`config.mk`:
```
export PLATFORM = asap7
export DESIGN_NAME = clock_phase_gen
export DESIGN_NICKNAME = d
export VERILOG_FILES = /design/src/rtl/clock_phase_gen.sv
export SDC_FILE = /design/constraint.sdc
export NUM_CORES = 1
export LEC_CHECK = 0
export ABC_AREA = 1
export BUFFER_PORTS_ARGS = -buffer_cell BUFx4_ASAP7_75t_R
export CORE_UTILIZATION = 60
export CORNER = TC
export CTS_CLUSTER_DIAMETER = 50
export DETAILED_ROUTE_END_ITERATION = 12
export PLACE_DENSITY = 0.92
export SLEW_MARGIN = 5
export SYNTH_ARGS = -nofsm -noshare
export SYNTH_HDL_FRONTEND = slang
export SYNTH_SLANG_ARGS = --single-unit
```
`constraint.sdc`:
```
# times in ps, capacitances in fF
create_clock -name clk -period 370 [get_ports clk]
set_clock_uncertainty 5 [all_clocks]
set_input_delay 18.5 -clock clk [delete_from_list [all_inputs] [get_ports clk]]
set_output_delay 18.5 -clock clk [all_outputs]
set_load 3 [all_outputs]
```
`src/rtl/clock_phase_gen.sv`:
```
// Four-phase computer clock generator with run / halt / single-step control.
// Drives the stepper's cpu_clk and step_rst; every output is registered.
module clock_phase_gen #(
  parameter int unsigned DIV   = 2,
  parameter int unsigned CNT_W = 16
) (
  input  logic             clk,
  input  logic             rst_n,
  input  logic             run,
  input  logic             step_req,
  input  logic             halt,
  output logic             cpu_clk,
  output logic             clk_d,
  output logic             clk_e,
  output logic             clk_s,
  output logic             step_rst,
  output logic             busy,
  output logic             cycle_done,
  output logic [CNT_W-1:0] cycle_cnt
);

  localparam int unsigned DW = (DIV > 1) ? $clog2(DIV) : 1;
  localparam logic [DW-1:0] DMax = DW'(DIV - 1);

  typedef enum logic [1:0] {StRstHold, StIdle, StRun, StSingle} state_e;

  state_e          state_q, state_d;
  logic [1:0]      q_q, q_d;
  logic [DW-1:0]   d_q, d_d;
  logic [1:0]      hold_q, hold_d;
  logic            cycle_end;

  logic             cpu_clk_q, cpu_clk_d;
  logic             clk_d_q, clk_d_d;
  logic             clk_e_q, clk_e_d;
  logic             clk_s_q, clk_s_d;
  logic             step_rst_q, step_rst_d;
  logic             busy_q, busy_d;
  logic             cycle_done_q, cycle_done_d;
  logic [CNT_W-1:0] cycle_cnt_q, cycle_cnt_d;
  logic             active_d;

  // State and output registers
  always_ff @(posedge clk or negedge rst_n) begin
    if (!rst_n) begin
      state_q      <= StRstHold;
      q_q          <= 2'd0;
      d_q          <= '0;
      hold_q       <= 2'd0;
      cpu_clk_q    <= 1'b0;
      clk_d_q      <= 1'b0;
      clk_e_q      <= 1'b0;
      clk_s_q      <= 1'b0;
      step_rst_q   <= 1'b1;
      busy_q       <= 1'b0;
      cycle_done_q <= 1'b0;
      cycle_cnt_q  <= '0;
    end else begin
      state_q      <= state_d;
      q_q          <= q_d;
      d_q          <= d_d;
      hold_q       <= hold_d;
      cpu_clk_q    <= cpu_clk_d;
      clk_d_q      <= clk_d_d;
      clk_e_q      <= clk_e_d;
      clk_s_q      <= clk_s_d;
      step_rst_q   <= step_rst_d;
      busy_q       <= busy_d;
      cycle_done_q <= cycle_done_d;
      cycle_cnt_q  <= cycle_cnt_d;
    end
  end

  // Next-state logic
  always_comb begin
    state_d   = state_q;
    q_d       = q_q;
    d_d       = d_q;
    hold_d    = hold_q;
    cycle_end = 1'b0;
    unique case (state_q)
      StRstHold: begin
        hold_d = hold_q + 2'd1;
        if (hold_q == 2'd3) state_d = StIdle;
      end
      StIdle: begin
        if (!halt && (run || step_req)) begin
          state_d = run ? StRun : StSingle;
          q_d     = 2'd0;
          d_d     = '0;
        end
      end
      StRun, StSingle: begin
        if (d_q == DMax) begin
          d_d = '0;
          q_d = q_q + 2'd1;
          if (q_q == 2'd3) begin
            cycle_end = 1'b1;
            if (state_q == StSingle || !run || halt) state_d = StIdle;
          end
        end else begin
          d_d = d_q + DW'(1);
        end
      end
      default: state_d = StIdle;
    endcase
  end

  // Outputs are decoded from the next state so they line up with it after the edge
  always_comb begin
    active_d     = (state_d == StRun) || (state_d == StSingle);
    cpu_clk_d    = active_d && !q_d[1];
    clk_d_d      = active_d && (q_d[1] ^ q_d[0]);
    clk_e_d      = cpu_clk_d || clk_d_d;
    clk_s_d      = cpu_clk_d && clk_d_d;
    step_rst_d   = (state_d == StRstHold);
    busy_d       = active_d;
    cycle_done_d = cycle_end;
    cycle_cnt_d  = cycle_cnt_q + CNT_W'(cycle_end);
  end

  assign cpu_clk    = cpu_clk_q;
  assign clk_d      = clk_d_q;
  assign clk_e      = clk_e_q;
  assign clk_s      = clk_s_q;
  assign step_rst   = step_rst_q;
  assign busy       = busy_q;
  assign cycle_done = cycle_done_q;
  assign cycle_cnt  = cycle_cnt_q;

endmodule

```
==> results.json, run 1 <==
{
  "drt-m2-wl_um": 124,
  "fmax_ghz": 3.60,
  "synth_compound_area_frac": 0.0837,
  "grt_pass1_vias": 1402,
  "fin_cells": 261,
  "synth_xor_area_frac": 0.0813,
  "core-area_um2": 38.9,
  "ant_nets": 0,
  "grt.total_usage": 0.0722,
  "status": "finished clean",
  "final_util": 0.769,
  "htreeDepth": 2,
  "n_fill_cell": 155,
  "grt-ovfl-total": 0,
  "dp.final_hpwl_um": 274,
  "die-height_um": 8.31,
  "initial_core_util": 0.613,
  "yosysUniqueCellTypes": 25,
  "p_per_area_nw_per_um2": 13100,
  "synth_comb_area_leader": "simple AND/OR/NAND/NOR gates",
  "synth_top_area_cell": "DFFASRHQNx1",
  "grt_pass1_wl_um": 618,
  "area_growth_pct": 25.4,
  "die_w_um": 8.31,
  "finalSetupTns_ps": 0,
  "io_pins": 28,
  "ff_latch_area_um2": 11.0,
  "cts.sinks": 29,
  "route.detailed.drc": 0,
  "gp_congestion": 0.490,
  "maxSlewViolCount": 0,
  "critPathKind": "reg -> reg",
  "wl_per_cell_um": 1.32,
  "clk_pin_slew_worst_paths_ps": 30,
  "clock_latency_ps": 52,
  "n_antenna_cell": 0,
  "numCtsBuffers": 5,
  "dp.cells": 251,
  "crit_path_end_kind": "flip-flop",
  "synth_warnings": 1,
  "drt_first_pass_iters": 2,
  "syn_area_per_cell_um2": 0.158,
  "portBuffers": 27,
  "finalPower_uw": 392,
  "ys_ff_latch": 29,
  "cts_tree": "done",
  "synth_area_leaders": "DFFASRHQNx1, XOR2x2, NOR2x1",
  "setup_viol": 0,
  "synth_seq_area_share": 0.461,
  "netlist_area_um2": 23.9,
  "peakVddDrop_mv": 3.52,
  "grt_max_degree": 30,
  "dieArea_um2": 69.0,
  "ys.flop_type": "DFFASRHQNx1",
  "wl_m4_um": 25,
  "cp-start-kind": "flip-flop",
  "synthAdderAreaFrac": 0,
  "multiInputGateArea_um2": 10.7,
  "drive_above_1_share": 0.367,
  "p_leak_nw": 21.2,
  "row_count": 23,
  "wl_m3_um": 176,
  "synth_cells": 151,
  "yosys.area_share.simple": 0.284,
  "slew_headroom": 0.601,
  "cts_setup_buffers": 0,
  "routed_wl_um": 344,
  "num_vias": 1387,
  "crit_fanout": 9,
  "drt_iter0_drc": 60,
  "required_ps": 398,
  "fin_crit_sh": 0.751,
  "tightestPinTransition_ps": 128,
  "rsz0062_at_grt": "false",
  "crit_arrival_ps": 306,
  "final_nets": 219,
  "hold_slack_ps": 13.2,
  "synth_top_area_frac": 0.461,
  "fin_crit_ps": 278,
  "drv_cap": 0,
  "hold_class": "in -> async",
  "hold_viol_final": 0,
  "cts-root-buf": "BUFx2",
  "clockBufferDepth": 2,
  "synth_commonest_cells": "DFFASRHQNx1, INVx1, NOR2x1",
  "synthArstFlopShare": 1.00,
  "via_per_inst": 5.31
}
sequential cells by signal (all words and copies together), names as in the netlist:
name / cells
clk_e: 1
busy: 1
state_q: 1
cycle_done: 1
cpu_clk: 1
cycle_cnt: 16
clk_s: 1
q_q: 2
d_q: 1
clk_d: 1
hold_q: 2
step_rst: 1
cell usage in the layout, fill, tap and decap left out, types with 2 or more instances in the layout:
cell type and instances:
OA21x2 3, AO21x1 3, NOR2x1 18, NAND2x2 2, INVx2 4, NAND3x1 4
XOR2x2 11, DFFASRHQNx1 29, AND2x4 2, AND2x2 5, BUFx2 8, NAND2x1 7
NOR2x2 5, OAI21x1 4, BUFx10 2, AND3x1 5, NOR3x2 4, INVx1 29
BUFx4 27, NAND3x2 2, AOI21x1 7, TIEHIx1 29
worst paths after layout:
check                             startpoint            end  slack, ps  cells after the start
worst max register to register          busy  cycle_cnt[10]         92                      6
worst min register to register  cycle_cnt[6]   cycle_cnt[6]         63                      1
worst max-delay path                    busy  cycle_cnt[10]         92                      6
max in group asynchronous              rst_n       step_rst        288                      3
worst min-delay path                   rst_n      hold_q[1]         13                      3
min in group clk                         run     state_q[0]         14                      4
metrics by stage:
stage / setup slack [ps] / area (um^2)
6_report: 92.1 / 29.9
5_1_grt: 85.1 / 29.9
4_1_cts: 92.3 / 29.9
3_5_place_dp: 103 / 28.9
3_3_place_gp: 107 / 28.9
2_1_floorplan: 123 / 25.1
routing by layer:
| metal | global-route usage | part of all wire |
|---|---|---|
| M5 | 0.0372 | 0.052 |
| M6 | 0 | 0 |
| M4 | 0.0305 | 0.073 |
| M7 | 0 | 0 |
| M3 | 0.140 | 0.51 |
| M2 | 0.150 | 0.36 |
critical path: stages (launching register included):
cell	delay, ps
DFFASRHQNx1	108
INVx11	21
NAND3x2	28
NOR2x2	20
NAND2x2	19
NOR2x1	19
XOR2x2	36
power breakdown:
group / switching (mW) / internal, mW
logic: 0.0973 / 0.0825
clock network: 0.0318 / 0.0388
registers: 0.0301 / 0.112
timing repair:
action	CTS	global route
hold buffers	2	0
hold endpoints to repair	29	0
gates resized for setup	0	0
cell families (layout without fill, tap and decap cells):
family,count (synthesis),count (layout)
AND/OR/NAND/NOR,54,54
buffers and inverters,37,73
flip-flops,29,29
AO/OA/AOI/OAI,18,18
XOR/XNOR,12,12
other,1,29
layout make-up:
cell class,count,area share
flip-flops and latches,29,0.368
repair buffers,29,0.0970
clock buffers,8,0.0283
inverters,36,0.0619
well taps,46,0.0449
multi-input cells,84,0.358
tie cells,29,0.0424
Power figures use the tool's default switching activity.
==> run 2: changes to the inputs <==
--- a/config.mk
+++ b/config.mk
@@ -7,11 +7,11 @@
 export LEC_CHECK = 0
 export ABC_AREA = 1
 export BUFFER_PORTS_ARGS = -buffer_cell BUFx4_ASAP7_75t_R
-export CORE_UTILIZATION = 60
+export CORE_UTILIZATION = 51
 export CORNER = TC
 export CTS_CLUSTER_DIAMETER = 50
 export DETAILED_ROUTE_END_ITERATION = 12
-export PLACE_DENSITY = 0.92
+export PLACE_DENSITY = 0.84
 export SLEW_MARGIN = 5
 export SYNTH_ARGS = -nofsm -noshare
 export SYNTH_HDL_FRONTEND = slang
==> constraint.sdc (replaced) <==
# times in ps, capacitances in fF
create_clock -name clk -period 230 [get_ports clk]
set_clock_uncertainty 5 [all_clocks]
set_input_delay 11.5 -clock clk [delete_from_list [all_inputs] [get_ports clk]]
set_output_delay 11.5 -clock clk [all_outputs]
set_load 3 [all_outputs]
==> run 2 against run 1 <==
The run now ends with setup timing unresolved. Routed wire length is 7.6% higher. Combinational power is 100% higher. Power is 76% higher. Die area is 13% higher. Core utilization is 5.2 points lower. Sequential power is 45% higher. Critical endpoint is now cycle_cnt[9].
==> results.json, run 2 (synthesis results as in run 1) <==
{
  "m3_usage": 0.122,
  "grt_pass1_wl_um": 611,
  "fmax_ghz": 4.28,
  "crit_fanout": 3,
  "dp.final_hpwl_um": 278,
  "num_vias": 1484,
  "ant_nets": 0,
  "clockBufferDepth": 2,
  "hold_depth": 4,
  "fin_crit_sh": 1.02,
  "slew_headroom": 0.609,
  "crit_path_end_kind": "flip-flop",
  "status": "finished with violations",
  "post-place-ws_ps": -6.56,
  "fin_crit_ps": 234,
  "n_antenna_cell": 0,
  "p_sw_frac": 0.385,
  "final_nets": 246,
  "p_sw_uw": 266,
  "hold_class": "in -> reg",
  "setup_viol": 8,
  "pwr-share-comb": 0.532,
  "largest_reg_flops": 16,
  "grt.total_usage": 0.0633,
  "drv_cap": 0,
  "grt_max_degree": 30,
  "design_area_um2": 32.9,
  "dieArea_um2": 78.1,
  "critPathKind": "reg -> reg",
  "cts_tree": "done",
  "violations": "setup timing",
  "gp_congestion": 0.493,
  "peakVddDrop_mv": 4.83,
  "grt_pass1_vias": 1427,
  "finalPower_uw": 691,
  "clk_pin_slew_worst_paths_ps": 27,
  "die-height_um": 8.84,
  "required_ps": 258,
  "tightestPinTransition_ps": 125,
  "portBuffers": 27,
  "final_util": 0.717,
  "clock_latency_ps": 49,
  "fin_ws_ps": -3.65,
  "initial_core_util": 0.519,
  "rsz0062_at_grt": "true",
  "p_per_area_nw_per_um2": 21000,
  "numCtsBuffers": 5,
  "drt_first_pass_iters": 2,
  "pwr-share-clk": 0.171,
  "hold_slack_ps": 8.04,
  "drt_iter0_drc": 4,
  "crit_arrival_ps": 262,
  "internal_power_uw": 425,
  "wl_per_cell_um": 1.27,
  "layout_common_cells": "INVx1, DFFASRHQNx1, TIEHIx1, BUFx4, BUFx3",
  "post_dp_cell_area_um2": 30.8,
  "grt_use_m2": 0.131,
  "worstHoldStart": "run",
  "drive_above_1_share": 0.442,
  "cts.sinks": 29,
  "io_pins": 28,
  "r2r_cells": 8,
  "area_growth_pct": 38.1,
  "routed_wl_um": 370,
  "core-area_um2": 45.9,
  "gr-usage-m4": 0.0256,
  "r2r-start": "d_q",
  "busiest_layer": "M2",
  "grt-ovfl-total": 0,
  "die_w_um": 8.84,
  "cp-start-kind": "flip-flop",
  "htreeDepth": 2,
  "p_leak_nw": 27.1,
  "cts-root-buf": "BUFx2",
  "hold_viol_final": 0,
  "worstSetupStartpoint": "d_q",
  "via_per_inst": 5.08,
  "row_count": 25,
  "n_fill_cell": 211,
  "maxSlewViolCount": 0,
  "seq_power_share": 0.298,
  "route.detailed.drc": 0
}
==> run 2: changes by cell type in the layout (fill, tap and decap cells not counted), sizes merged <==
cell  delta
BUF     +27
==> run 2: per-layer routing <==
metal,vias up,wire (um)
M1,590,-
M6,0,0
M7,-,0
M5,0,19
M2,789,130
M3,84,182
M4,21,38
==> run 2: what timing repair did <==
action / 4_1_cts / 5_1_grt
hold endpoints to repair: 29 / 0
hold buffers: 2 / 0
setup buffers: 2 / 5
gates resized for setup: 1 / 3
pin swaps: 4 / 4
endpoints found under the setup margin: 14 / 18
gates cloned: 0 / 0
==> run 2: worst max-delay path, stage by stage (launching register included) <==
cell and delay [ps]:
DFFASRHQNx1 68, BUFx3 29, NOR3x2 19, NAND3x2 16, BUFx6f 24, NOR3x2 14
BUFx6f 19, AOI21x1 10, NOR2x1 12
==> run 2: final timing paths <==
check	endpoint	slack (ps)
min in group asynchronous	cycle_cnt[12]	9
setup reg to reg	cycle_cnt[9]	-4
max in group asynchronous	step_rst	145
setup / recovery	cycle_cnt[9]	-4
hold / removal	state_q[0]	8
hold reg to reg	cycle_cnt[14]	65
==> run 2: through the flow <==
step	std cells	setup TNS [ps]
3_5_place_dp	275	-23.1
2_1_floorplan	179	-46.1
6_report	292	-16.6
4_1_cts	287	-49.0
3_3_place_gp	275	-3.27
5_1_grt	292	-103
==> run 2: cell type report <==
cell class                      count  area, um^2  area share
Timing Repair Buffer               56        5.61       0.170
Tap cell                           50        1.46      0.0443
Sequential cell                    29        11.0       0.334
Multi-Input combinational cell     84        10.8       0.329
Clock buffer                        8       0.919      0.0279
Inverter                           36        1.85      0.0562
Tie cell                           29        1.27      0.0385
==> run 2: power groups by stage <==
stage	Clock [mW]	Sequential (mW)	Combinational, mW
floorplan	0	0.221	0.248
global placement	0	0.216	0.334
detailed placement	0	0.217	0.338
CTS	0.120	0.208	0.353
global route	0.125	0.208	0.384
finish	0.118	0.206	0.368
